## config.mk

```make
export PLATFORM = asap7
export DESIGN_NAME = mux2to1_arbiter
export DESIGN_NICKNAME = d
export VERILOG_FILES = /design/src/rtl/mux2to1_arbiter.sv
export SDC_FILE = /design/constraint.sdc
export NUM_CORES = 1
export LEC_CHECK = 0
export ABC_CLOCK_PERIOD_IN_PS = 200
export BUFFER_PORTS_ARGS = -buffer_cell BUFx2_ASAP7_75t_R
export CAP_MARGIN = 20
export CORE_AREA = 1.2 1.2 5.3 5.5
export CORNER = TC
export DETAILED_ROUTE_END_ITERATION = 16
export DIE_AREA = 0 0 6.5 6.7
export PLACE_DENSITY_LB_ADDON = 0.05
export SLEW_MARGIN = 20
export SYNTH_ARGS = -nofsm -noshare
export SYNTH_HDL_FRONTEND = slang
export SYNTH_SLANG_ARGS = --single-unit
```

## constraint.sdc

```tcl
# times in ps, capacitances in fF
create_clock -name clk -period 200 [get_ports clk]
set_clock_uncertainty 10 [all_clocks]
set_input_delay 10 -clock clk [delete_from_list [all_inputs] [get_ports clk]]
set_output_delay 10 -clock clk [all_outputs]
set_load 5 [all_outputs]
```

## src/rtl/mux2to1_arbiter.sv

```systemverilog
// Two-requester round-robin arbiter driving the registered select of a 2:1 data mux.
// Define MUX2TO1_ARB_TIMEOUT_EN to build the hold counter that forces hand-over after MAX_HOLD cycles.
module mux2to1_arbiter #(
    parameter int WIDTH    = 8,
    parameter int MAX_HOLD = 16
) (
    input  logic             clk,
    input  logic             rst_n,
    input  logic             req0,
    input  logic             req1,
    input  logic [WIDTH-1:0] w0,
    input  logic [WIDTH-1:0] w1,
    output logic             gnt0,
    output logic             gnt1,
    output logic             S,
    output logic [WIDTH-1:0] f
);

    typedef enum logic [1:0] {
        IDLE = 2'd0,
        OWN0 = 2'd1,
        OWN1 = 2'd2
    } state_t;

    state_t state_q, state_d;
    logic   last_q,  last_d;
    logic   gnt0_q,  gnt0_d;
    logic   gnt1_q,  gnt1_d;
    logic   s_q,     s_d;

`ifdef MUX2TO1_ARB_TIMEOUT_EN
    localparam logic [7:0] HOLD_LAST = 8'(MAX_HOLD - 1);

    logic [7:0] hold_q, hold_d;
    logic       hold_expired;

    assign hold_expired = (hold_q == HOLD_LAST);
`else
    logic hold_expired;

    assign hold_expired = 1'b0;
`endif

    always_comb begin
        state_d = state_q;
        case (state_q)
            IDLE: begin
                // On a tie the requester that did not own the mux last wins.
                if (req0 && req1)
                    state_d = last_q ? OWN0 : OWN1;
                else if (req0)
                    state_d = OWN0;
                else if (req1)
                    state_d = OWN1;
            end
            OWN0: begin
                if (!req0)
                    state_d = req1 ? OWN1 : IDLE;
                else if (req1 && hold_expired)
                    state_d = OWN1;
            end
            OWN1: begin
                if (!req1)
                    state_d = req0 ? OWN0 : IDLE;
                else if (req0 && hold_expired)
                    state_d = OWN0;
            end
            default: state_d = IDLE;
        endcase

        last_d = last_q;
        if (state_d == OWN0)
            last_d = 1'b0;
        else if (state_d == OWN1)
            last_d = 1'b1;

        gnt0_d = (state_d == OWN0);
        gnt1_d = (state_d == OWN1);

        // Select holds its last value while idle so the consumer sees a stable word.
        s_d = s_q;
        if (state_d == OWN0)
            s_d = 1'b0;
        else if (state_d == OWN1)
            s_d = 1'b1;
    end

`ifdef MUX2TO1_ARB_TIMEOUT_EN
    always_comb begin
        hold_d = 8'd0;
        if ((state_d == state_q) && (state_q != IDLE))
            hold_d = hold_expired ? hold_q : hold_q + 8'd1;
    end

    always_ff @(posedge clk or negedge rst_n) begin
        if (!rst_n)
            hold_q <= 8'd0;
        else
            hold_q <= hold_d;
    end
`endif

    always_ff @(posedge clk or negedge rst_n) begin
        if (!rst_n) begin
            state_q <= IDLE;
            last_q  <= 1'b1;
            gnt0_q  <= 1'b0;
            gnt1_q  <= 1'b0;
            s_q     <= 1'b0;
        end else begin
            state_q <= state_d;
            last_q  <= last_d;
            gnt0_q  <= gnt0_d;
            gnt1_q  <= gnt1_d;
            s_q     <= s_d;
        end
    end

    assign gnt0 = gnt0_q;
    assign gnt1 = gnt1_q;
    assign S    = s_q;

    genvar gi;
    generate
        for (gi = 0; gi < WIDTH; gi++) begin : g_f_bit
            assign f[gi] = s_q ? w1[gi] : w0[gi];
        end
    endgenerate

endmodule

```

# ---- Yosys cells after proc, flatten, opt, wreduce, memory -nomap -nowiden
# Index checks and enable logic that the tools add are counted.
dict set report word_totals {
  reg_bits 6
  out_inout_bits 11
  in_bits 20
}
dict set report classes {
  n_mux 19
  n_reduce_logical 3
  eq_ne 4
}
# cell count
set ops {}
lappend ops {{2-bit 2-to-1 mux} 7}
lappend ops {{1-bit 2-to-1 mux} 11}
lappend ops {{2-bit case mux with 3 select lines} 1}
lappend ops {{2-bit by 1-bit == test with 1-bit output, second input constant} 2}
lappend ops {{2-bit == test, second input constant} 2}
lappend ops {{2-bit logical NOT} 1}
lappend ops {{2-bit nonzero test} 1}
lappend ops {{1-bit logical AND} 1}

# ---- Depth between registers and ports, before layout
# Gate-level depths: netlist of the first run.
dict set report logic_depth {
  depth_word 7
  ltp_mapped 3
  depth_no_buf 3
}

# ---- Worst setup path after synthesis of the first run
# OpenSTA, ideal clock, no wires.
dict set report synth_path {
  kind {register -> register}
  start {register state_q[1]}
  end {register state_q[1]}
  setup_ps 18.9
  arrival_ps 146.7
  stages_incl_launch_ff 4
  slack_ps 24.4
  required_time_ps 171.1
  path_cell_list {DFFASRHQNx1 -> INVx4 -> OA211x2 -> OR2x4}
}
dict set report synth_via {
  elab_chain_cells 4
  word_cells_on_any_way 9
}
# element line_no
set synth_rtl {}
lappend synth_rtl {{start, declared} 25} ;# state_t state_q, state_d;
lappend synth_rtl {{start signal, assigned} 111} ;# state_q <= state_d;
lappend synth_rtl {{2-bit 2-to-1 mux} 53} ;# else if (req1)
lappend synth_rtl {{2-bit 2-to-1 mux} 51} ;# else if (req0)
lappend synth_rtl {{2-bit 2-to-1 mux} 49} ;# if (req0 && req1)
lappend synth_rtl {{2-bit case mux with 3 select lines (*)} 46} ;# case (state_q)
# Mark *: on every way between the ends. The rest lies on a longest branch, timed or not.
# A chain may end at the register's enable or synchronous reset.

# ---- Final worst setup path of the first run
dict set report layout_path {
  start {register s_q (netlist: S)}
  end {output f[7]}
}
dict set report layout_via {
  elab_chain_cells 1
}
# element line_no
set layout_rtl {}
lappend layout_rtl {{start, declared} 29} ;# logic s_q, s_d;
lappend layout_rtl {{start signal, assigned} 109} ;# s_q <= 1'b0;
lappend layout_rtl {{start signal, assigned} 115} ;# s_q <= s_d;
lappend layout_rtl {{1-bit 2-to-1 mux} 126} ;# assign f[gi] = s_q ? w1[gi] : w0[gi];
lappend layout_rtl {{end, declared} 16} ;# output logic [WIDTH-1:0] f
# Every way passes these cells.

==> metrics, run 1 <==
die height=6.70 um; Cell Area, Placed=7.45 um2; Routability Congestion=0.482; Initial Util=0.265; vias per cell=4.41; die area=43.6 um2; leakage=6.29 nW; Synth cell types=16; status=finished with violations; Rows=15; final max-slew violation count=0; final period utilization=1.02; critical path class=flip-flop to primary output; Syn-to-layout area delta=92.9%; vias in the first global route=522; clk sinks=4; first-pass detailed-route iteration total=2; setup TNS=-33.6 ps; Core ar.=16.4 um2; total gr overflow=0; power density over the cells=21800 nW/um2; GR Util All Layers=0.0398; IO Port Bufs=30; Seq/Total Area, Yosys=0.349; Final Hold Fails=0; FILL cells=96; Synth Register Bits=4; Syn Area/Cell=0.117 um2; CTS Buf Count=3; Clock Tree Root=BUFx2; WL final=126 um; Final WS setup=-4.39 ps; first-pass GRT wire length=209 um; slew at the pin closest to its max-slew limit=50.4 ps; Critical Path Fanout Max=10; Finished Cell Area=8.38 um2; Clock Latency Late Sink=35 ps; Final ANT Viol Nets=0; # DRC=0; Worst slew margin=0.842; post-DP HPWL=111 um; vias=481; Die W=6.50 um; number of max-cap violations=0; Post-layout nets=101; Worst Path Arrival=184 ps; clock slew at reported path FFs=10 ps; fmax=4890 MHz; worst vdd ir=4.03 mV; kind of end point of the critical path=primary output; CP startpoint kind=flip-flop; RSZ-0062 raised after global routing=true; fin crit period=204 ps; worst min path class=primary input to async pin; largest net degree at the start of global routing=11; # diodes=0; I/O Pins=31; Routed WL per cell=1.16 um; instance count of the mapped netlist=37; clock buffer depth=2; ratio of cells with drive above 1 in the final layout=0.684; CTS H-Tree Depth=1; synth warn=1; final setup vio count=8; CTS tree=built; Synth Cell Area=4.35 um2; failing checks=setup timing; critical path required time=180 ps; drt first-iter violations=14
-- kinds of logic after synthesis --
kind of cell	count (synthesis)	share of synthesized area
simple gates	15	0.309
compound gates	12	0.258
other cells	1	0.0101
buf+inv	5	0.0738
flops	4	0.349
-- critical path, cell delays in order (launching register included) --
cell	delay [ps]
DFFASRHQNx1	58
BUFx6f	25
AND2x2	21
AO21x1	21
BUFx3	23
-- metrics by stage --
| stage | hold WS [ps] | setup WS, ps | total power, mW | std cells | util |
|---|---|---|---|---|---|
| floorplan | -26.7 | 24.4 | 0.116 | 40 | - |
| global placement | -4.42 | 8.79 | 0.144 | 99 | 0.454 |
| detailed placement | -4.45 | 8.48 | 0.144 | 99 | 0.454 |
| CTS | 3.59 | -5.02 | 0.184 | 109 | 0.511 |
| global route | 5.53 | -11.9 | 0.191 | 109 | 0.511 |
| finish | 4.25 | -4.39 | 0.183 | 109 | 0.511 |
-- cells in the final DEF, fill, tap and decap left out --
master       count
AND2x2           8
AND3x1           1
INVx2            1
AO21x1           9
BUFx3            9
INVx4            1
BUFx2           30
OR2x4            1
OR2x2            1
OA211x2          1
BUFx6f           1
TIEHIx1          4
INVx1            2
OA21x2           1
AOI21x1          1
DFFASRHQNx1      4
NOR2x1           2
OR3x1            2
-- Yosys cell counts --
library cell  n  area share
AND2x2        8        0.16
AND3x1        1       0.020
AO21x1        9        0.18
AOI21x1       1       0.027
BUFx3         1       0.020
DFFASRHQNx1   4        0.35
INVx1         2       0.020
INVx2         1       0.013
INVx4         1       0.020
NOR2x1        2       0.040
OA211x2       1       0.027
OA21x2        1       0.023
OR2x2         1       0.020
OR2x4         1       0.027
OR3x1         2       0.040
TIEHIx1       1       0.010
-- flip-flops by register name (all words and copies together) (netlist names) --
name,count
state_q,2
S,1
last_q,1
-- per-layer routing --
layer	routed length, um	vias to the layer above	part of all wire	track usage
M2	40	226	0.32	0.0617
M1	-	201	-	-
M7	0	-	0	0
M6	0	0	0	0
M5	17	0	0.13	0.0329
M3	49	36	0.39	0.0762
M4	19	18	0.15	0.0281
-- final timing paths --
path	from	to	slack, ps	depth (start not counted)
worst max-delay path	S	f[7]	-4	4
worst min-delay path	rst_n	state_q[0]	4	4
worst max register to register	state_q[1]	state_q[1]	29	3
worst min register to register	last_q	last_q	83	2
max in group asynchronous	rst_n	last_q	150	4
min in group clk	req1	state_q[0]	12	4
-- power by group --
| part | leakage [nW] | switching, mW | internal (mW) | total [mW] |
|---|---|---|---|---|
| clock | 0.205 | 0.00961 | 0.0151 | 0.0247 |
| combinational | 5.38 | 0.0620 | 0.0602 | 0.122 |
| sequential | 0.703 | 0.00628 | 0.0297 | 0.0360 |
-- layout make-up --
cell class                      count  area, um2  share of cell area
Multi-Input combinational cell     27       2.46               0.294
Clock buffer                        3      0.219              0.0261
Inverter                            4      0.233              0.0278
Tie cell                            4      0.175              0.0209
Tap cell                           30      0.875               0.104
Sequential cell                     4       1.52               0.181
Timing Repair Buffer               37       2.90               0.346
-- timing repair --
| item | CTS | global route |
|---|---|---|
| endpoints found under the hold margin | 5 | 0 |
| setup buffers | 2 | 0 |
| endpoints found under the setup margin | 9 | 8 |
| gates resized for setup | 8 | 0 |
| hold buffers | 5 | 0 |
No activity file was read; power rests on OpenSTA's default activity.
==> run 2: changes to the inputs <==
--- a/config.mk
+++ b/config.mk
@@ -8,11 +8,12 @@
 export ABC_CLOCK_PERIOD_IN_PS = 200
 export BUFFER_PORTS_ARGS = -buffer_cell BUFx2_ASAP7_75t_R
 export CAP_MARGIN = 20
-export CORE_AREA = 1.2 1.2 5.3 5.5
+export CORE_MARGIN = 1.2
+export CORE_UTILIZATION = 25
 export CORNER = TC
 export DETAILED_ROUTE_END_ITERATION = 16
-export DIE_AREA = 0 0 6.5 6.7
 export PLACE_DENSITY_LB_ADDON = 0.05
+export RECOVER_POWER = 50
 export SLEW_MARGIN = 20
 export SYNTH_ARGS = -nofsm -noshare
 export SYNTH_HDL_FRONTEND = slang
==> run 2 against run 1 <==
  * The flow still finishes with violations (setup timing)
  * Cell count fell by 0.92%
  * Die area fell by 0.94%
  * Critical path depth did not move
  * Total power rose by 4.1%
  * Critical endpoint unchanged
  * Largest power group unchanged
==> metrics, run 2 (synthesis gave the netlist of run 1 again) <==
status=finished with violations; failing checks=setup timing; Slowest cell on crit path=DFFASRHQNx1; R2R setup slack=31 ps; Clock Tree Root=BUFx2; fin cells=108; die area=43.1 um2; clock buffer depth=2; Die W=6.57 um; total gr overflow=0; FILL cells=89; vias in the first global route=537; dpl cells=98; CTS tree=built; Post-layout nets=102; I/O Pins=31; vias per cell=4.77; wire length on M2=28 um; WL M4=7 um; leakage=6.79 nW; Syn-to-layout area delta=99.3%; CTS H-Tree Depth=1; RSZ-0062 raised after global routing=true; Clock Latency Late Sink=33 ps; Top reg by flops=state_q; first-pass GRT wire length=196 um; fin crit period=209 ps; worst vdd ir=3.42 mV; wire length on M3=64 um; CTS Buf Count=3; WL final=129 um; R2R Path End=state_q[1]; CP bufs+invs=2; Initial Util=0.280; max FFs per register=2; worst path cell trace=BUFx6f -> AND2x2 -> AO21x1 -> BUFx3; final period utilization=1.05; final max-slew violation count=0; first-pass detailed-route iteration total=1; Core ar.=15.5 um2; Routability Congestion=0.520; DP Worst Slack=11.4 ps; clk sinks=4; Worst Path Arrival=189 ps; slew at the pin closest to its max-slew limit=47.8 ps; Finished Cell Area=8.66 um2; Routed WL per cell=1.19 um; worst reg2reg path startpoint=state_q[1]; IO Port Bufs=30; CP startpoint kind=flip-flop; fmax=4780 MHz; Cell Area, Placed=7.48 um2; setup TNS=-62.4 ps; GR Util All Layers=0.0376; number of max-cap violations=0; # DRC=0; clock slew at reported path FFs=9 ps; drt first-iter violations=0; final setup vio count=8; die height=6.57 um; Final WS setup=-9.38 ps; Critical Path Fanout Max=7; ratio of cells with drive above 1 in the final layout=0.688; final core utilization=0.558; vias=515; largest net degree at the start of global routing=10; FF-to-FF path depth=3; Final ANT Viol Nets=0; post-DP HPWL=117 um; # diodes=0; kind of end point of the critical path=primary output; critical path required time=180 ps; power density over the cells=22000 nW/um2; critical path class=flip-flop to primary output; Crit path max-delay family=flip-flops; Worst slew margin=0.851; commonest cells after routing, fill and taps aside=BUFx2 (30), BUFx3 (10), AO21x1 (9); CP peak stage delay=62 ps; worst min path class=primary input to async pin; Final Hold Fails=0; most common cell after layout, fill and taps aside=BUFx2; Rows=14
-- run 2: per-stage QoR --
step / power (mW) / hold slack (ps)
6_report: 0.190 / 5.55
3_5_place_dp: 0.147 / -4.78
5_1_grt: 0.197 / 5.22
3_3_place_gp: 0.148 / -4.80
4_1_cts: 0.184 / 4.85
2_1_floorplan: 0.116 / -26.7
-- run 2: power breakdown --
| group | switching, mW | internal (mW) | total (mW) |
|---|---|---|---|
| sequential | 0.00618 | 0.0297 | 0.0359 |
| combinational | 0.0656 | 0.0655 | 0.131 |
| clock | 0.00834 | 0.0150 | 0.0234 |
-- run 2: how the worst max path moves through the flow --
| stage | start | end | depth (start not counted) |
|---|---|---|---|
| after floorplan | state_q[1] | state_q[1] | 3 |
| after global placement | S | f[6] | 3 |
| after detailed placement | S | f[3] | 3 |
| after CTS | S | f[3] | 4 |
| after global routing | S | f[3] | 4 |
| final | S | f[7] | 4 |
-- run 2: worst min-delay path, delay by kind of cell --
kind | cells | cell delay [ps]
buffers and inverters | 4 | 66
-- run 2: cell type report --
type / instances / area, um2 / share of cell area
Timing Repair Buffer: 38 / 2.99 / 0.345
Clock buffer: 3 / 0.219 / 0.0253
Multi-Input combinational cell: 27 / 2.70 / 0.311
Tie cell: 4 / 0.175 / 0.0202
Tap cell: 28 / 0.816 / 0.0943
Inverter: 4 / 0.248 / 0.0286
Sequential cell: 4 / 1.52 / 0.175
-- run 2: timing repair --
item	in CTS	in global routing
hold endpoints to repair	5	0
gates resized for setup	9	5
hold buffers	5	0
pin swaps	5	3
gates cloned	0	0
setup buffers	2	0
setup endpoints to repair	9	8
-- run 2: routing by layer --
layer  GRT usage  share of wire
M7             0              0
M6             0              0
M5        0.0528           0.22
M4        0.0129          0.054
M3        0.0762           0.50
M2        0.0461           0.22
==> run 3: changes to the inputs <==
--- a/config.mk
+++ b/config.mk
@@ -13,7 +13,8 @@
 export CORNER = TC
 export DETAILED_ROUTE_END_ITERATION = 16
 export PLACE_DENSITY_LB_ADDON = 0.05
-export RECOVER_POWER = 50
+export RECOVER_POWER = 100
+export SETUP_SLACK_MARGIN = 30.0
 export SLEW_MARGIN = 20
 export SYNTH_ARGS = -nofsm -noshare
 export SYNTH_HDL_FRONTEND = slang
==> run 3 against run 2 <==
  * The run still ends with setup timing unresolved
  * Global-route usage is 0.12 points higher
  * Die area stayed put
  * Clock power is 4% higher
  * Register-to-register slack worse by 3 ps
  * Cell count is 0.93% lower
  * Flip-flop and latch count stayed put
  * Total power is 4.4% lower
  * Hold slack worse by 0.92 ps
  * Critical path depth stayed put
  * Wire length is 1.6% higher
==> metrics, run 3 (synthesis gave the netlist of run 1 again) <==
status=finished with violations; failing checks=setup timing; final period utilization=1.02; FF-to-FF path depth=3; vias per cell=4.79; total gr overflow=0; vias=512; Worst slew margin=0.838; I/O Pins=31; CTS H-Tree Depth=1; die height=6.57 um; kind of end point of the critical path=primary output; final max-slew violation count=0; most common cell after layout, fill and taps aside=BUFx2; Critical Path Fanout Max=10; clock buffer depth=2; CP startpoint kind=flip-flop; clk sinks=4; Hold Startpoint=req0; worst vdd ir=4.98 mV; final core utilization=0.537; # diodes=0; number of max-cap violations=0; worst hold slack=4.63 ps; ratio of cells with drive above 1 in the final layout=0.684; leakage=6.28 nW; Die W=6.57 um; fmax=4900 MHz; Final ANT Viol Nets=0; Core ar.=15.5 um2; power density over the cells=21900 nW/um2; setup TNS=-28.2 ps; FILL cells=101; crit path to=f[2]; critical path class=flip-flop to primary output; post-DP HPWL=116 um; Finished Cell Area=8.33 um2; Final WS setup=-4.15 ps; total chip power=182 uW; commonest cells after routing, fill and taps aside=BUFx2 (30), AO21x1 (9), BUFx3 (9); GR Util All Layers=0.0388; Cell Area, Placed=7.45 um2; Post-layout nets=101; die area=43.1 um2; fin crit period=204 ps; worst min path class=primary input to flip-flop; vias in the first global route=497; dpl cells=97; first-pass detailed-route iteration total=1; Clock Latency Late Sink=34 ps; clock slew at reported path FFs=10 ps; worst reg2reg path startpoint=state_q[1]; first-pass GRT wire length=196 um; Top reg by flops=state_q; Worst Setup SP=S; Initial Util=0.280; Final Hold Fails=0; critical path required time=180 ps; CTS tree=built; IO Port Bufs=30; # DRC=0; WL final=131 um; max FFs per register=2; Syn-to-layout area delta=91.6%; slew at the pin closest to its max-slew limit=51.8 ps; final setup vio count=8; largest net degree at the start of global routing=11; Routed WL per cell=1.22 um; fin cells=107; drt first-iter violations=0; RSZ-0062 raised after global routing=true; Routability Congestion=0.511; R2R setup slack=28 ps; Clock Tree Root=BUFx2; Rows=14; R2R Path End=state_q[1]; Worst Path Arrival=184 ps; DP Worst Slack=8.86 ps; CTS Buf Count=3
## run 3: power by group
group / switching [mW] / total [mW] / internal, mW / leakage [nW]
logic: 0.0619 / 0.121 / 0.0596 / 5.37
clock network: 0.00924 / 0.0243 / 0.0151 / 0.205
registers: 0.00643 / 0.0361 / 0.0297 / 0.703
total: 0.0776 / 0.182 / 0.104 / 6.28
## run 3: final cells by class
class / instances / area [um2] / share of cell area
Timing Repair Buffer: 37 / 2.90 / 0.349
Multi-Input combinational cell: 27 / 2.46 / 0.296
Sequential cell: 4 / 1.52 / 0.182
Tap cell: 28 / 0.816 / 0.0981
Inverter: 4 / 0.233 / 0.0280
Clock buffer: 3 / 0.219 / 0.0263
Tie cell: 4 / 0.175 / 0.0210
## run 3: worst min path at each step
stage                            end  slack (ps)  depth (start not counted)
after floorplan               last_q         -27                          0
after global placement             S          -5                          1
after detailed placement  state_q[0]          -5                          1
after CTS                 state_q[0]           4                          4
after global routing      state_q[0]           6                          4
final                     state_q[0]           5                          4
## run 3: worst max-delay path: stages (launching register included)
cell	delay [ps]
DFFASRHQNx1	58
BUFx6f	25
AND2x2	21
AO21x1	22
BUFx3	23
## run 3: layer usage
layer  part of all wire  wire, um  vias up  GRT usage
M1                    -         -      201          -
M7                    0         0        -          0
M3                 0.42        55       40     0.0694
M4                 0.11        14       31     0.0297
M6                    0         0        2          0
M5                 0.19        25        2     0.0355
M2                 0.27        35      236     0.0602
## run 3: what timing repair did
item / 4_1_cts / 5_1_grt
setup buffers: 2 / 0
gates cloned: 0 / 0
gates resized for setup: 10 / 1
pin swaps: 0 / 2
hold endpoints to repair: 5 / 0
hold buffers: 5 / 0
setup endpoints to repair: 11 / 14
